===== src/rtl/block_serializer_pkg.sv =====
// Shared types and constants for the block serializer and its block buffer.
// Block width, byte width and the serializer state encoding live here.
package block_serializer_pkg;

    localparam int BLOCK_W         = 128;
    localparam int BYTE_W          = 8;
    localparam int BYTES_PER_BLOCK = 16;

    typedef logic [BLOCK_W-1:0] block_t;

    typedef enum logic {
        IDLE = 1'b0,
        SEND = 1'b1
    } ser_state_t;

endpackage


===== src/rtl/block_serializer_fifo.sv =====
// Circular buffer of 128-bit blocks; a push into a full buffer is accepted
// only when a pop frees a slot in the same cycle.
module block_fifo
    import block_serializer_pkg::*;
#(
    parameter int BUF_DEPTH = 2
) (
    input  logic                         clk_in,
    input  logic                         rst_in,
    input  logic                         push,
    input  logic                         pop,
    input  block_t                       wr_data,
    output block_t                       rd_data,
    output logic                         full,
    output logic                         empty,
    output logic [$clog2(BUF_DEPTH):0]   count
);

    localparam int PTR_W = $clog2(BUF_DEPTH);

    block_t           mem [BUF_DEPTH];
    logic [PTR_W-1:0] wr_ptr;
    logic [PTR_W-1:0] rd_ptr;
    logic [PTR_W:0]   cnt;
    logic             do_push;
    logic             do_pop;

    assign full    = (cnt == (PTR_W+1)'(BUF_DEPTH));
    assign empty   = (cnt == '0);
    assign count   = cnt;
    assign rd_data = mem[rd_ptr];
    assign do_pop  = pop && !empty;
    assign do_push = push && (!full || do_pop);

    // Pointers wrap naturally because BUF_DEPTH is a power of two
    always_ff @(posedge clk_in) begin
        if (rst_in) begin
            wr_ptr <= '0;
            rd_ptr <= '0;
            cnt    <= '0;
        end else begin
            if (do_push) wr_ptr <= wr_ptr + PTR_W'(1);
            if (do_pop)  rd_ptr <= rd_ptr + PTR_W'(1);
            case ({do_push, do_pop})
                2'b10:   cnt <= cnt + (PTR_W+1)'(1);
                2'b01:   cnt <= cnt - (PTR_W+1)'(1);
                default: cnt <= cnt;
            endcase
        end
    end

    always_ff @(posedge clk_in) begin
        if (do_push && !rst_in) mem[wr_ptr] <= wr_data;
    end

endmodule


===== src/rtl/block_serializer.sv =====
// Buffers deciphered 128-bit blocks and emits them MSB byte first over a
// valid/ready byte stream, with a one-cycle reload gap between blocks.
module block_serializer
    import block_serializer_pkg::*;
#(
    parameter int BUF_DEPTH = 2
) (
    input  logic        clk_in,
    input  logic        rst_in,
    input  block_t      block_in,
    input  logic        block_valid_in,
    output logic [7:0]  byte_out,
    output logic        byte_valid_out,
    input  logic        byte_ready_in,
    output logic        last_byte_out,
    output logic        busy_out,
    output logic        overflow_out
);

    localparam logic [3:0] LAST_IDX = 4'(BYTES_PER_BLOCK - 1);

    ser_state_t                  state;
    block_t                      shift;
    logic [3:0]                  byte_cnt;
    logic                        overflow;
    block_t                      head;
    logic                        fifo_full;
    logic                        fifo_empty;
    logic [$clog2(BUF_DEPTH):0]  fifo_count;
    logic                        pop;
    logic                        push;
    logic                        drop;

    assign push = block_valid_in && !rst_in;
    assign pop  = (state == IDLE) && !fifo_empty;
    assign drop = push && fifo_full && !pop;

    block_fifo #(.BUF_DEPTH(BUF_DEPTH)) u_fifo (
        .clk_in  (clk_in),
        .rst_in  (rst_in),
        .push    (push),
        .pop     (pop),
        .wr_data (block_in),
        .rd_data (head),
        .full    (fifo_full),
        .empty   (fifo_empty),
        .count   (fifo_count)
    );

    // IDLE spends exactly one cycle reloading, which yields the inter-block gap
    always_ff @(posedge clk_in) begin
        if (rst_in) begin
            state    <= IDLE;
            shift    <= '0;
            byte_cnt <= '0;
            overflow <= 1'b0;
        end else begin
            if (drop) overflow <= 1'b1;
            case (state)
                IDLE: begin
                    if (pop) begin
                        shift    <= head;
                        byte_cnt <= '0;
                        state    <= SEND;
                    end
                end
                SEND: begin
                    if (byte_ready_in) begin
                        shift    <= {shift[BLOCK_W-BYTE_W-1:0], {BYTE_W{1'b0}}};
                        byte_cnt <= byte_cnt + 4'd1;
                        if (byte_cnt == LAST_IDX) state <= IDLE;
                    end
                end
                default: state <= IDLE;
            endcase
        end
    end

    assign byte_out       = shift[BLOCK_W-1 -: BYTE_W];
    assign byte_valid_out = (state == SEND);
    assign last_byte_out  = (state == SEND) && (byte_cnt == LAST_IDX);
    assign busy_out       = (state == SEND) || (fifo_count != '0);
    assign overflow_out   = overflow;

endmodule


===== config.mk =====
export PLATFORM = asap7
export DESIGN_NAME = block_serializer
export DESIGN_NICKNAME = d
export VERILOG_FILES = /design/src/rtl/block_serializer_pkg.sv /design/src/rtl/block_serializer_fifo.sv /design/src/rtl/block_serializer.sv
export SDC_FILE = /design/constraint.sdc
export NUM_CORES = 1
export LEC_CHECK = 0
export ABC_AREA = 0
export BUFFER_PORTS_ARGS = -buffer_cell BUFx2_ASAP7_75t_R
export CAP_MARGIN = 20
export CORE_ASPECT_RATIO = 1.25
export CORE_MARGIN = 1.5
export CORE_UTILIZATION = 40
export CORNER = TC
export CTS_BUF_LIST = BUFx4_ASAP7_75t_R BUFx8_ASAP7_75t_R BUFx16f_ASAP7_75t_R
export DETAILED_ROUTE_END_ITERATION = 12
export SLEW_MARGIN = 20
export SYNTH_ARGS = -nofsm -noshare
export SYNTH_HDL_FRONTEND = slang
export SYNTH_SLANG_ARGS = --single-unit

===== constraint.sdc =====
# times in ps, capacitances in fF
create_clock -name clk_in -period 270 [get_ports clk_in]
set_input_delay 0 -clock clk_in [delete_from_list [all_inputs] [get_ports clk_in]]
set_output_delay 0 -clock clk_in [all_outputs]
set_load 0.5 [all_outputs]

After elaboration in Yosys (flattened, before gate mapping)
Memory sizes are Yosys's and may differ from the RTL's. A register that Yosys moved wholly into a read port is not among the register bits.
Index checks and enable logic that the tools add are counted.
{ "word_totals": {"ram_bits": 256, "output_inout_bits": 12, "rom_bits": 0, "in_bits": 132, "elab_cells": 53, "latch_bits": 0, "regBits": 138, "mem_count": 1} }
{ "classes": {"eq_ne": 6, "n_addsub": 5, "mul": 0, "div_mod_pow": 0, "shifts": 0, "bitwise_logic": 1, "n_reduce_logical": 18, "mux": 15, "n_lt_le_gt_ge": 0} }
{ "memory_table": {"columns": ["name", "depth", "word_bits", "read_ports", "rd_ports_with_merged_regs", "wr", "line_no", "source"], "rows": [
  ["u_fifo.mem", 2, 128, 1, 1, 1, "block_serializer_fifo.sv:21", "block_t mem [BUF_DEPTH];"]
]} }
{ "ops": {"columns": ["operator", "n"], "rows": [
  ["$mux W128", 2],
  ["$pmux W128 S2", 1],
  ["$logic_and A1 B1 Y1", 8],
  ["$mux W4", 2],
  ["$pmux W4 S2", 1],
  ["$mux W1", 7],
  ["$add A4 B1 Y4 const B", 1],
  ["$eq A2 B2 Y1 const B", 2],
  ["$eq A4 B4 Y1 const B", 1],
  ["$logic_not A1 Y1", 4],
  ["$ne A2 B2 Y1 const B", 2],
  ["$pmux W2 S2", 1],
  ["$reduce_bool A2 Y1", 2],
  ["$add A1 B1 Y1 const B", 2],
  ["$add A2 B1 Y2 const B", 1],
  ["$eq A2 B1 Y1 const B", 1],
  ["$logic_not A2 Y1", 1],
  ["$logic_or A1 B1 Y1", 2],
  ["$pmux W1 S2", 1],
  ["$reduce_and A2 Y1", 1],
  ["$sub A2 B1 Y2 const B", 1],
  ["$not A1 Y1", 1]
]} }

Depth between registers and ports, before layout
Gate-level depths: netlist of run 1.
{ "logic_depth": {"word_depth": 9, "mapped_depth": 7} }

Modules after synthesis
A second synthesis of run 1 with hierarchy kept.
{ "unflattened": {"cells_unflattened": 2064, "hier_area_um2": 272.267} }
{ "modules_own_cells": {"columns": ["module", "seq_area_each_um2", "area_each_um2", "n_inst", "cells_per_inst"], "rows": [
  ["block_fifo", 76.108, 172.088, 1, 1299],
  ["block_serializer", 39.074, 100.179, 1, 765]
]} }

Least setup slack after synthesis of run 1
No wires, ideal clock.
{ "synth_timing": {"path_kind": "register -> register", "start": "register u_fifo.cnt[0] (netlist: u_fifo.count[0])", "end": "memory u_fifo.mem[0][7] (netlist name)", "path_stages_with_launch": 7, "path_slack_ps": 20.3, "setup_time_ps": 17.2, "period_less_slack_ps": 249.7, "arrival_time_ps": 232.5, "cell_sequence": "DFFHQNx1 INVx2 OA31x2 BUFx6f BUFx3 AND3x1 AO21x2"} }
{ "synth_between": {"elab_chain_len": 9, "elab_cells_between_ends": 11, "cone_classes": "eq/ne (1); mux (2); reduce/logical (8)"} }
{ "synth_rtl": {"columns": ["element", "line_no", "source"], "rows": [
  ["from (decl)", "block_serializer_fifo.sv:24", "logic [PTR_W:0] cnt;"],
  ["from (signal assigned)", "block_serializer_fifo.sv:45", "2'b10: cnt <= cnt + (PTR_W+1)'(1);"],
  ["from (signal assigned)", "block_serializer_fifo.sv:46", "2'b01: cnt <= cnt - (PTR_W+1)'(1);"],
  ["from (signal assigned)", "block_serializer_fifo.sv:47", "default: cnt <= cnt;"],
  ["$logic_not A2 Y1", "block_serializer_fifo.sv:29", "assign empty = (cnt == '0);"],
  ["$logic_not A1 Y1", "block_serializer_fifo.sv:32, block_serializer.sv:35", null],
  ["$logic_and A1 B1 Y1", "block_serializer.sv:35", "assign pop = (state == IDLE) && !fifo_empty;"],
  ["$logic_and A1 B1 Y1", "block_serializer_fifo.sv:32", "assign do_pop = pop && !empty;"],
  ["$logic_or A1 B1 Y1 *", "block_serializer_fifo.sv:33", "assign do_push = push && (!full || do_pop);"],
  ["$logic_and A1 B1 Y1 *", "block_serializer_fifo.sv:33", null],
  ["$logic_and A1 B1 Y1 *", "block_serializer_fifo.sv:53", "if (do_push && !rst_in) mem[wr_ptr] <= wr_data;"],
  ["$mux W1 *", "block_serializer_fifo.sv:53", null],
  ["$mux W1 (implied by the code) *", "block_serializer_fifo.sv:53", null],
  ["to (decl)", "block_serializer_fifo.sv:21", null]
]} }
Every way passes the cells marked *; elsewhere a longest branch is shown, timed or not.

Final worst setup path of run 1
{ "layout_timing": {"start": "register state (netlist: byte_valid_out)", "end": "memory u_fifo.mem[0][28] (netlist name)"} }
{ "layout_between": {"elab_chain_len": 8} }
{ "layout_rtl": {"columns": ["element", "line_no", "source"], "rows": [
  ["from (decl)", "block_serializer.sv:22", "ser_state_t state;"],
  ["from (signal assigned)", "block_serializer.sv:53", "state <= IDLE;"],
  ["from (signal assigned)", "block_serializer.sv:64", "state <= SEND;"],
  ["from (signal assigned)", "block_serializer.sv:71", "if (byte_cnt == LAST_IDX) state <= IDLE;"],
  ["$not A1 Y1", null, null],
  ["$logic_and A1 B1 Y1", "block_serializer.sv:35", null],
  ["$logic_and A1 B1 Y1", "block_serializer_fifo.sv:32", null],
  ["$logic_or A1 B1 Y1", "block_serializer_fifo.sv:33", null],
  ["$logic_and A1 B1 Y1", "block_serializer_fifo.sv:33", null],
  ["$logic_and A1 B1 Y1", "block_serializer_fifo.sv:53", null],
  ["$mux W1", "block_serializer_fifo.sv:53", null],
  ["$mux W1 (implied by the code)", "block_serializer_fifo.sv:53", null]
]} }
No other way between the ends.

==> results.md, run 1 <==
* Unrepaired setup endpoints after global routing: yes
* Row cnt at 106
* Share of flip-flops with an asynchronous set or reset at 0%
* IO buf count at 143
* Global placement routability congestion at 0.5585
* Worst Slack Setup Final at -3.823 ps
* # IOs at 144
* Die area at 827.3 µm²
* GRT Resource Usage Total at 9.463%
* Max_slew headroom at 24.06%
* Warnings from Yosys at 1
* Status: finished with violations
* DR DRC count at 0
* CP cell instances: BUFx3 > OA31x2 > NAND2x2 > BUFx6f > BUFx12f > AO21x1
* Root Buffer: BUFx8
* Starting Density at 40.27%
* Maximum buffer depth of the clock tree at 3
* Die H at 31.79 µm
* Mean Syn Cell Area at 0.1273 µm²
* Slowest stage cell, crit path: DFFHQNx2
* Post-DP HPWL at 3.974 mm
* Min-Delay Path Depth at 6
* DRT iter0 DRCs at 414
* Setup TNS at -16.35 ps
* Top_reg_cell synth: DFFHQNx1
* Final setup skew at 9.861 ps
* Unique cell type count in the Yosys netlist at 31
* Total CTS buffers at 22
* Worst-Skew Late Latency at 95 ps
* Largest net degree at the start of global routing at 95
* Fin area at 330.3 µm²
* Hold crit path type: primary input to register
* Violated checks: setup timing
* Seq cells post-synth at 395
* Routed len/inst at 2.353 µm
* H-tree depth at 1
* Area grow syn2layout at 24.58%
* Fin crit share at 101.4%
* CTS Sinks at 395
* Fmax at 3652 MHz
* Via density at 7.187
* Via Count at 20950
* Final setup fails at 14
* Critical Path AT at 351 ps
* Worst-path maximum fanout at 28
* Core Region at 658.4 µm²
* Storage cell area at 115.2 µm²
* Final nets at 2819
* Fill count at 3329
* WS Path Type: register to register
* Seq/Total Area, Yosys at 43.44%
* Syn Std Cell Area at 265.2 µm²
* Syn Nets at 2215
* Placed inst area at 275.8 µm²
* Multi-input logic area at 120.9 µm²
* Number of max-cap violations at 0
* Max stage delay on crit path at 69 ps
* Worst-path clk slew at 18 ps
* Die width at 26.03 µm
* Hold Fails Final Rpt at 0
* DRT antenna net count at 0
* Antenna cells at 0
* Vias in the first global route at 19700
* Power Dens Cells at 15940 mW/mm²
* Global route overflow at 0
* Design Power at 5.266 mW
* DRT Pass-1 Iters at 4
* Slew of the pin with the lowest slew margin at 243.0 ps
* Peak VDD IR at 5.773 mV
* CTS tree: done
* Worst Reg-to-Reg Cells at 6
* Setup crit start kind: register
* Mapped Cells at 2083
* Min cycle time layout at 273.8 ps
* First-pass GRT wire length at 10.25 mm
* Post-Route WL at 6.859 mm
* Pins over their slew limit at 0
* CP Capture Type: register
* Worst Path Required at 347 ps
* Static leakage at 292.1 nW
* Share of cells above drive strength 1 at 45.87%
[path summary, 6_finish.rpt]
kind                       end  slack (ps)           start
max reg2reg  u_fifo.mem[0][28]          -4  byte_valid_out
max          u_fifo.mem[0][28]          -4  byte_valid_out
min          u_fifo.mem[1][74]           3    block_in[74]
min reg2reg         shift[116]          59      shift[116]
[stage by stage]
| stage | worst slack (ps) | std cells | hold WS, ps | util (%) |
|---|---|---|---|---|
| 5_1_grt | -7.024 | 2915 | 0.8078 | 50.17 |
| 2_1_floorplan | 20.29 | 2083 | 8.199 | - |
| 3_5_place_dp | 7.222 | 2310 | 28.71 | 41.89 |
| 4_1_cts | 0.8173 | 2842 | -58.26 | 48.96 |
| 6_report | -3.823 | 2915 | 3.127 | 50.17 |
| 3_3_place_gp | 9.245 | 2310 | 28.83 | 41.89 |
[kinds of logic (layout without fill, tap and decap cells)]
family                    count (synthesis)  in the layout  share of synthesized area [%]
AOI/OAI and AO/OA                       626            626                          24.01
and+or+nand+nor                         566            566                          21.48
xor gates and xnor gates                  1              1                        0.06049
DFF                                     395            395                          43.44
buffers and inverters                   495           1115                          11.01
[power by group]
group | internal (mW) | switching (mW) | total, mW
clock | 0.642 | 0.627 | 1.27
combinational | 0.886 | 0.661 | 1.55
sequential | 2.27 | 0.180 | 2.45
[Yosys cell counts, types with 32 or more instances]
master / number / area (µm²)
AND2x2: 101 / 8.835
AND3x1: 255 / 22.31
AO21x1: 217 / 18.98
AO21x2: 139 / 14.19
AO32x1: 91 / 10.61
BUFx2: 144 / 10.50
BUFx3: 40 / 3.499
DFFHQNx1: 395 / 115.2
INVx1: 292 / 12.77
NAND2x1: 38 / 3.324
NOR2x1: 32 / 2.799
NOR3x1: 97 / 15.56
OA211x2: 62 / 7.232
OA21x2: 98 / 10.00
[layout make-up]
cell class / instances / area share [%]
Multi-Input combinational cell: 1193 / 36.61
Sequential cell: 395 / 34.89
Timing Repair Buffer: 780 / 19.97
Inverter: 295 / 3.977
Clock buffer: 28 / 2.432
Tap cell: 212 / 1.871
Clock inverter: 12 / 0.2560
[critical path: cells and delay by family (launching register included)]
family / cells / cell delay (ps)
AOI/OAI and AO/OA: 2 / 67
buffers and inverters: 3 / 72
DFF: 1 / 69
and+or+nand+nor: 1 / 31
[metal layers]
layer | up-vias | global-route usage, % | wire, µm
M1 | 8246 | - | -
M2 | 11490 | 21.74 | 2693
M3 | 1081 | 20.78 | 3465
M4 | 134 | 1.389 | 523
M5 | 0 | 1.648 | 176
M6 | 0 | 0 | 0
M7 | - | 0 | 0
[repair_timing]
action,in CTS,in global routing
setup buffers,14,10
hold buffers,474,59
setup endpoints to repair,3,195
cloned,5,8
pin swaps,1,53
gates resized for setup,22,36
hold endpoints to repair,343,40
[state kept, by name, indices dropped and copies added, names as in the netlist, named ones only]
name            cells
u_fifo.wr_ptr       1
byte_valid_out      1
u_fifo.rd_ptr       1
byte_cnt            4
u_fifo.count        2
overflow_out        1
shift             128
u_fifo.mem        256
[placed cells by master (no fill, tap or decap), types with 31 or more instances in the layout]
cell type,netlist,layout
BUFx2,144,674
DFFHQNx1,395,392
INVx1,292,290
AND3x1,255,255
AO21x1,217,217
AO21x2,139,139
AND2x2,101,101
OA21x2,98,98
NOR3x1,97,97
AO32x1,91,91
OA211x2,62,62
BUFx3,40,42
NAND2x1,38,38
NOR2x1,32,31
No activity file was read; power rests on OpenSTA's default activity.
==> run 2, diff against run 1 <==
--- a/config.mk
+++ b/config.mk
@@ -7,12 +7,11 @@
 export LEC_CHECK = 0
 export ABC_AREA = 0
 export BUFFER_PORTS_ARGS = -buffer_cell BUFx2_ASAP7_75t_R
-export CAP_MARGIN = 20
+export CAP_MARGIN = 10
 export CORE_ASPECT_RATIO = 1.25
 export CORE_MARGIN = 1.5
 export CORE_UTILIZATION = 40
 export CORNER = TC
-export CTS_BUF_LIST = BUFx4_ASAP7_75t_R BUFx8_ASAP7_75t_R BUFx16f_ASAP7_75t_R
 export DETAILED_ROUTE_END_ITERATION = 12
 export SLEW_MARGIN = 20
 export SYNTH_ARGS = -nofsm -noshare
==> constraint.sdc (replaced) <==
# times in ps, capacitances in fF
create_clock -name clk_in -period 270 [get_ports clk_in]
set_input_delay 54 -clock clk_in [delete_from_list [all_inputs] [get_ports clk_in]]
set_output_delay 54 -clock clk_in [all_outputs]
set_load 0.5 [all_outputs]
==> results.md, run 2 (synthesis results as in run 1) <==
* Core Region at 658.4 µm² (unchanged)
* Worst Reg-to-Reg Cells at 9 (was 6)
* Maximum buffer depth of the clock tree at 3 (unchanged)
* DRT Pass-1 Iters at 4 (unchanged)
* Hold path endpoint: u_fifo.mem[1][116] (was u_fifo.mem[1][74])
* GRT Resource Usage Total at 9.125% (was 9.463%)
* WS Path Type: register to register (unchanged)
* Top Registers: u_fifo.mem (256), shift (128), byte_cnt (4) (unchanged)
* Max_slew headroom at 58.16% (was 24.06%)
* CP Capture Type: register (unchanged)
* Switching share of power at 27.43% (was 27.88%)
* Min-Delay Path Depth at 3 (was 6)
* First-pass GRT wire length at 9.762 mm (was 10.25 mm)
* Placed Cells at 2316 (was 2310)
* CTS Sinks at 395 (unchanged)
* Slew of the pin with the lowest slew margin at 133.9 ps (was 243.0 ps)
* Worst-Skew Late Latency at 95 ps (about the same)
* Final nets at 2452 (was 2819)
* Number of max-cap violations at 0 (unchanged)
* Post-Route WL at 6.802 mm (was 6.859 mm)
* Die H at 31.79 µm (unchanged)
* Pins over their slew limit at 0 (unchanged)
* M3 Routed Length at 3.377 mm (was 3.465 mm)
* Power Dens Cells at 17070 mW/mm² (was 15940 mW/mm²)
* Hold crit path type: primary input to register (unchanged)
* Logic pwr share at 27.6% (was 29.4%)
* Status: finished with violations (unchanged)
* Antenna cells at 0 (unchanged)
* Reg-to-reg startpoint: byte_valid_out (unchanged)
* DRT iter0 DRCs at 371 (was 414)
* Violated checks: setup timing (unchanged)
* Global route overflow at 0 (unchanged)
* Worst-path maximum fanout at 7 (was 28)
* Via Count at 19450 (was 20950)
* Critical Path AT at 377 ps (was 351 ps)
* Die area at 827.3 µm² (unchanged)
* Clk pwr share at 25.7% (was 24.1%)
* H-tree depth at 1 (unchanged)
* Hold Slack at 6.210 ps (was 3.127 ps)
* Root Buffer: BUFx8 (unchanged)
* Global placement routability congestion at 0.5635 (was 0.5585)
* Die width at 26.03 µm (unchanged)
* Static leakage at 275.7 nW (was 292.1 nW)
* DRT antenna net count at 0 (unchanged)
* M2 wire length at 2.732 mm (was 2.693 mm)
* # IOs at 144 (unchanged)
* Hold Fails Final Rpt at 0 (unchanged)
* Peak VDD IR at 5.310 mV (was 5.773 mV)
* Unrepaired setup endpoints after global routing: yes (unchanged)
* Final setup fails at 377 (was 14)
* Worst Path Required at 347 ps (about the same)
* Final setup skew at 9.883 ps (was 9.861 ps)
* Fin crit share at 111.1% (was 101.4%)
* Row cnt at 106 (unchanged)
* Routed M4 length at 538 µm (was 523 µm)
* Largest register by flop count: u_fifo.mem (unchanged)
* CTS tree: done (unchanged)
* RR Endpoint: u_fifo.mem[1][6] (was u_fifo.mem[0][28])
* Routed len/inst at 2.671 µm (was 2.353 µm)
* Vias in the first global route at 17860 (was 19700)
* P_sw at 1.441 mW (was 1.468 mW)
* Via density at 7.638 (was 7.187)
* Fmax at 3334 MHz (was 3652 MHz)
* Internal power at 3.811 mW (was 3.797 mW)
* Finished Layout Cells at 2547 (was 2915)
* Min cycle time layout at 299.9 ps (was 273.8 ps)
* Most common cell after layout, fill and taps aside: DFFHQNx1 (was BUFx2)
* Starting Density at 40.27% (unchanged)
* Share of cells above drive strength 1 at 37.39% (was 45.87%)
* Worst-path clk slew at 17 ps (was 18 ps)
* Sequential power share at 46.7% (was 46.5%)
* Hold wc startpoint: block_in[116] (was block_in[74])
* Worst Slack Setup Final at -29.94 ps (was -3.823 ps)
* R2r setup slk at -30 ps (was -4 ps)
* IO buf count at 143 (unchanged)
* Max reg flops at 256 (unchanged)
* Most frequent cells in the layout: DFFHQNx1, INVx1, BUFx2 (was BUFx2, DFFHQNx1, INVx1)
* DR DRC count at 0 (unchanged)
* Total CTS buffers at 22 (unchanged)
* Post-DP HPWL at 4.059 mm (was 3.974 mm)
* Setup crit start kind: register (unchanged)
* Largest net degree at the start of global routing at 76 (was 95)
* Area grow syn2layout at 16.03% (was 24.58%)
run 2: cell types whose count changed in the layout (fill, tap and decap cells not counted), sizes merged:
cell  before  now
BUF      808  448
AND3     256  257
INV      307  298
run 2: layout make-up:
type                    instances  area, µm²
multi-input cells            1194      121.0
clock inverters                 3     0.2187
well taps                     212      6.182
flip-flops and latches        395      115.3
repair buffers                412      42.54
inverters                     295      13.08
fillers                      3246      350.7
clock buffers                  36      9.360
run 2: how the worst max path moves through the flow:
stage | start | endpoint | slack (ps) | cells after the start
2_1_floorplan | u_fifo.count[0] | u_fifo.mem[0][7] | 20 | 6
3_3_place_gp | block_valid_in | u_fifo.mem[1][38] | 6 | 5
3_5_place_dp | block_valid_in | u_fifo.mem[1][36] | 5 | 5
4_1_cts | byte_valid_out | last_byte_out | -29 | 4
5_1_grt | byte_valid_out | u_fifo.mem[1][18] | -36 | 9
6_report | byte_valid_out | u_fifo.mem[1][6] | -30 | 9
run 2: repair_timing:
action	4_1_cts	5_1_grt
endpoints found under the hold margin	258	1
pin swaps	84	75
gates resized for setup	38	68
setup endpoints to repair	3	386
cloned	3	23
hold buffers	131	1
setup buffers	11	25
run 2: power groups by stage:
stage / Clock (mW) / Combinational [mW] / Sequential, mW
global route: 1.40 / 1.52 / 2.47
detailed placement: 0 / 1.34 / 2.51
global placement: 0 / 1.34 / 2.51
CTS: 1.35 / 1.41 / 2.46
finish: 1.35 / 1.45 / 2.45
floorplan: 0 / 1.17 / 2.48
run 2: per-stage QoR:
stage | power (mW) | worst slack [ps] | area, µm² | util (%) | setup TNS [ps]
2_1_floorplan | 3.655 | 20.29 | 265.2 | - | 0
3_3_place_gp | 3.850 | 5.868 | 276.1 | 41.93 | 0
3_5_place_dp | 3.858 | 4.732 | 276.1 | 41.93 | 0
4_1_cts | 5.221 | -28.61 | 298.1 | 45.28 | -3411
5_1_grt | 5.385 | -35.79 | 307.7 | 46.73 | -7443
6_report | 5.252 | -29.94 | 307.7 | 46.73 | -5494
run 2: worst max-delay path: stages, from the launching register on:
cell	delay, ps
DFFHQNx2	70
BUFx6f	26
BUFx3	21
OA31x2	32
BUFx6f	23
NAND2x2	13
BUFx6f	26
BUFx4f	21
BUFx24	23
AO21x1	20
run 2: layer usage:
layer  vias to the layer above  GRT usage (%)  part of all wire, %
M6                           6              0                0.015
M4                         115          1.417                  7.9
M1                        7513              -                    -
M3                        1016          19.25                   50
M7                           -         0.2020                 0.24
M5                           6          1.484                  2.0
M2                       10800          21.81                   40
==> run 3, diff against run 2 <==
--- a/config.mk
+++ b/config.mk
@@ -12,7 +12,10 @@
 export CORE_MARGIN = 1.5
 export CORE_UTILIZATION = 40
 export CORNER = TC
+export CTS_CLUSTER_SIZE = 24
 export DETAILED_ROUTE_END_ITERATION = 12
+export MAX_ROUTING_LAYER = M5
+export RECOVER_POWER = 50
 export SLEW_MARGIN = 20
 export SYNTH_ARGS = -nofsm -noshare
 export SYNTH_HDL_FRONTEND = slang
==> results.md, run 3 (synthesis results as in run 1) <==
* Clk pwr share at 25.0% (was 25.7%)
* Violated checks: setup timing (unchanged)
* M2 wire length at 2.817 mm (was 2.732 mm)
* Power Dens Cells at 16530 mW/mm² (was 17070 mW/mm²)
* Slew of the pin with the lowest slew margin at 156.8 ps (was 133.9 ps)
* Peak VDD IR at 6.162 mV (was 5.310 mV)
* Pins over their slew limit at 0 (unchanged)
* Final nets at 2522 (was 2452)
* Status: finished with violations (unchanged)
* Slowest stage cell, crit path: DFFHQNx2 (unchanged)
* Vias in the first global route at 17440 (was 17860)
* Reg-to-reg startpoint: byte_valid_out (unchanged)
* Max_slew headroom at 51.01% (was 58.16%)
* Global route overflow at 0 (unchanged)
* Fmax at 3348 MHz (was 3334 MHz)
* Row cnt at 106 (unchanged)
* Max reg flops at 256 (unchanged)
* Min cycle time layout at 298.7 ps (was 299.9 ps)
* GRT Resource Usage Total at 11.52% (was 9.125%)
* Most frequent CP cell: BUFx6f (unchanged)
* Critical Path AT at 375 ps (was 377 ps)
* P_sw at 1.475 mW (was 1.441 mW)
* Worst-Skew Late Latency at 95 ps (about the same)
* Max Used Layer: M5 (was M7)
* Starting Density at 40.27% (unchanged)
* Placed inst area at 276.3 µm² (was 276.1 µm²)
* Via Count at 19620 (was 19450)
* Largest register by flop count: u_fifo.mem (unchanged)
* Pre-CTS setup slack at 5.411 ps (was 4.732 ps)
* CTS tree: done (unchanged)
* Worst-path maximum fanout at 6 (was 7)
* Hold Slack at 3.931 ps (was 6.210 ps)
* Number of max-cap violations at 0 (unchanged)
* Static leakage at 308.8 nW (was 275.7 nW)
* Worst Path Required at 346 ps (was 347 ps)
* Most frequent cells in the layout: DFFHQNx1, INVx1, BUFx2 (unchanged)
* Top Registers: u_fifo.mem (256), shift (128), byte_cnt (4) (unchanged)
* Most common cell after layout, fill and taps aside: DFFHQNx1 (unchanged)
* Setup crit start kind: register (unchanged)
* Post-Route WL at 7.015 mm (was 6.802 mm)
* CTS Sinks at 395 (unchanged)
* Design Power at 5.370 mW (was 5.252 mW)
* Max stage delay on crit path at 60 ps (was 70 ps)
* Worst Slack Setup Final at -28.70 ps (was -29.94 ps)
* Root Buffer: BUFx8 (unchanged)
* First-pass GRT wire length at 9.530 mm (was 9.762 mm)
* DRT antenna net count at 0 (unchanged)
* RR Endpoint: u_fifo.mem[0][24] (was u_fifo.mem[1][6])
* H-tree depth at 1 (unchanged)
* Area grow syn2layout at 22.50% (was 16.03%)
* Worst-path clk slew at 20 ps (was 17 ps)
* Unrepaired setup endpoints after global routing: yes (unchanged)
* Total CTS buffers at 22 (unchanged)
* Switching share of power at 27.46% (was 27.43%)
* CP Capture Type: register (unchanged)
* WS Path Type: register to register (unchanged)
* Fin crit share at 110.6% (was 111.1%)
* Worst Reg-to-Reg Cells at 10 (was 9)
* # IOs at 144 (unchanged)
* Hold crit path type: primary input to register (unchanged)
* Sequential power share at 45.7% (was 46.7%)
* R2r setup slk at -29 ps (was -30 ps)
* Hold Fails Final Rpt at 0 (unchanged)
* Die area at 827.3 µm² (unchanged)
* Share of cells above drive strength 1 at 39.19% (was 37.39%)
* Fin area at 324.8 µm² (was 307.7 µm²)
* Final setup fails at 350 (was 377)
* DRT Pass-1 Iters at 4 (unchanged)
* Largest net degree at the start of global routing at 75 (was 76)
* Antenna cells at 0 (unchanged)
* Routed len/inst at 2.680 µm (was 2.671 µm)
* Final setup skew at 10.08 ps (was 9.883 ps)
* Via density at 7.495 (was 7.638)
* End of the critical path: u_fifo.mem[0][24] (was u_fifo.mem[1][6])
* Global placement routability congestion at 0.6301 (was 0.5635)
* CP cell instances: BUFx6f > BUFx3 > OA31x2 > BUFx6f > BUFx6f > BUFx12f > BUFx6f > BUFx12f > AND3x1 > AO21x1 (was BUFx6f > BUFx3 > OA31x2 > BUFx6f > NAND2x2 > BUFx6f > BUFx4f > BUFx24 > AO21x1)
* Setup TNS at -5189 ps (was -5494 ps)
* Logic pwr share at 29.2% (was 27.6%)
* Die width at 26.03 µm (unchanged)
* DRT iter0 DRCs at 504 (was 371)
* M3 Routed Length at 3.533 mm (was 3.377 mm)
* Die H at 31.79 µm (unchanged)
* Post-DP HPWL at 4.072 mm (was 4.059 mm)
* Setup crit start: byte_valid_out (unchanged)
* Maximum buffer depth of the clock tree at 3 (unchanged)
* Routed M4 length at 503 µm (was 538 µm)
* IO buf count at 143 (unchanged)
* Finished Layout Cells at 2618 (was 2547)
* DR DRC count at 0 (unchanged)
* Internal power at 3.895 mW (was 3.811 mW)
* Placed Cells at 2315 (was 2316)
* Core Region at 658.4 µm² (unchanged)
* Final Util at 49.34% (was 46.73%)
## run 3: changes by cell type in the layout (fill, tap and decap cells not counted), moves of 2 or more
cell / previous run / this run
AND2x2: 100 / 97
AND2x4: 1 / 5
BUFx10: 11 / 7
BUFx12f: 25 / 75
BUFx2: 275 / 273
BUFx24: 3 / 5
BUFx6f: 51 / 74
BUFx8: 6 / 4
DFFHQNx1: 391 / 393
DFFHQNx2: 3 / 1
INVx3: 4 / 2
## run 3: power by group through the flow
stage               clock network (mW)  registers [mW]  logic, mW
global route                      1.39            2.47       1.64
CTS                               1.35            2.46       1.41
finish                            1.34            2.46       1.57
detailed placement                   0            2.51       1.35
floorplan                            0            2.48       1.17
global placement                     0            2.51       1.34
## run 3: final cells by class
class | instances | area [µm²]
clock buffers | 36 | 9.229
clock inverters | 4 | 0.3645
fillers | 3266 | 333.6
inverters | 295 | 13.15
multi-input cells | 1195 | 121.5
flip-flops and latches | 395 | 115.2
well taps | 212 | 6.182
repair buffers | 481 | 59.12
## run 3: what timing repair did
action,CTS,global route
endpoints found under the setup margin,9,357
hold endpoints to repair,256,0
hold buffers,129,0
resized for setup,32,236
gates cloned,0,64
setup buffers,11,62
pin swaps,47,81
## run 3: how the worst min path moves through the flow
stage	from	cells after the start	end	slack, ps
after floorplan	overflow_out	1	overflow_out	52
final	block_in[116]	3	u_fifo.mem[1][116]	4
after CTS	block_in[116]	3	u_fifo.mem[1][116]	2
after detailed placement	shift[29]	1	shift[29]	59
after global placement	shift[116]	1	shift[116]	60
after global routing	block_in[116]	3	u_fifo.mem[1][116]	2
## run 3: routing by layer
metal / vias up / global-route usage [%]
M5: 0 / 1.455
M6: 0 / -
M2: 10850 / 21.36
M4: 128 / 1.160
M3: 987 / 18.75
M1: 7654 / -
M7: - / -
## run 3: critical path: cells and delay by family (launching register included)
family / cells / cell delay (ps)
buffers and inverters: 7 / 140
AND/OR/NAND/NOR: 1 / 24
flip-flops: 1 / 60
AO/OA/AOI/OAI: 2 / 52
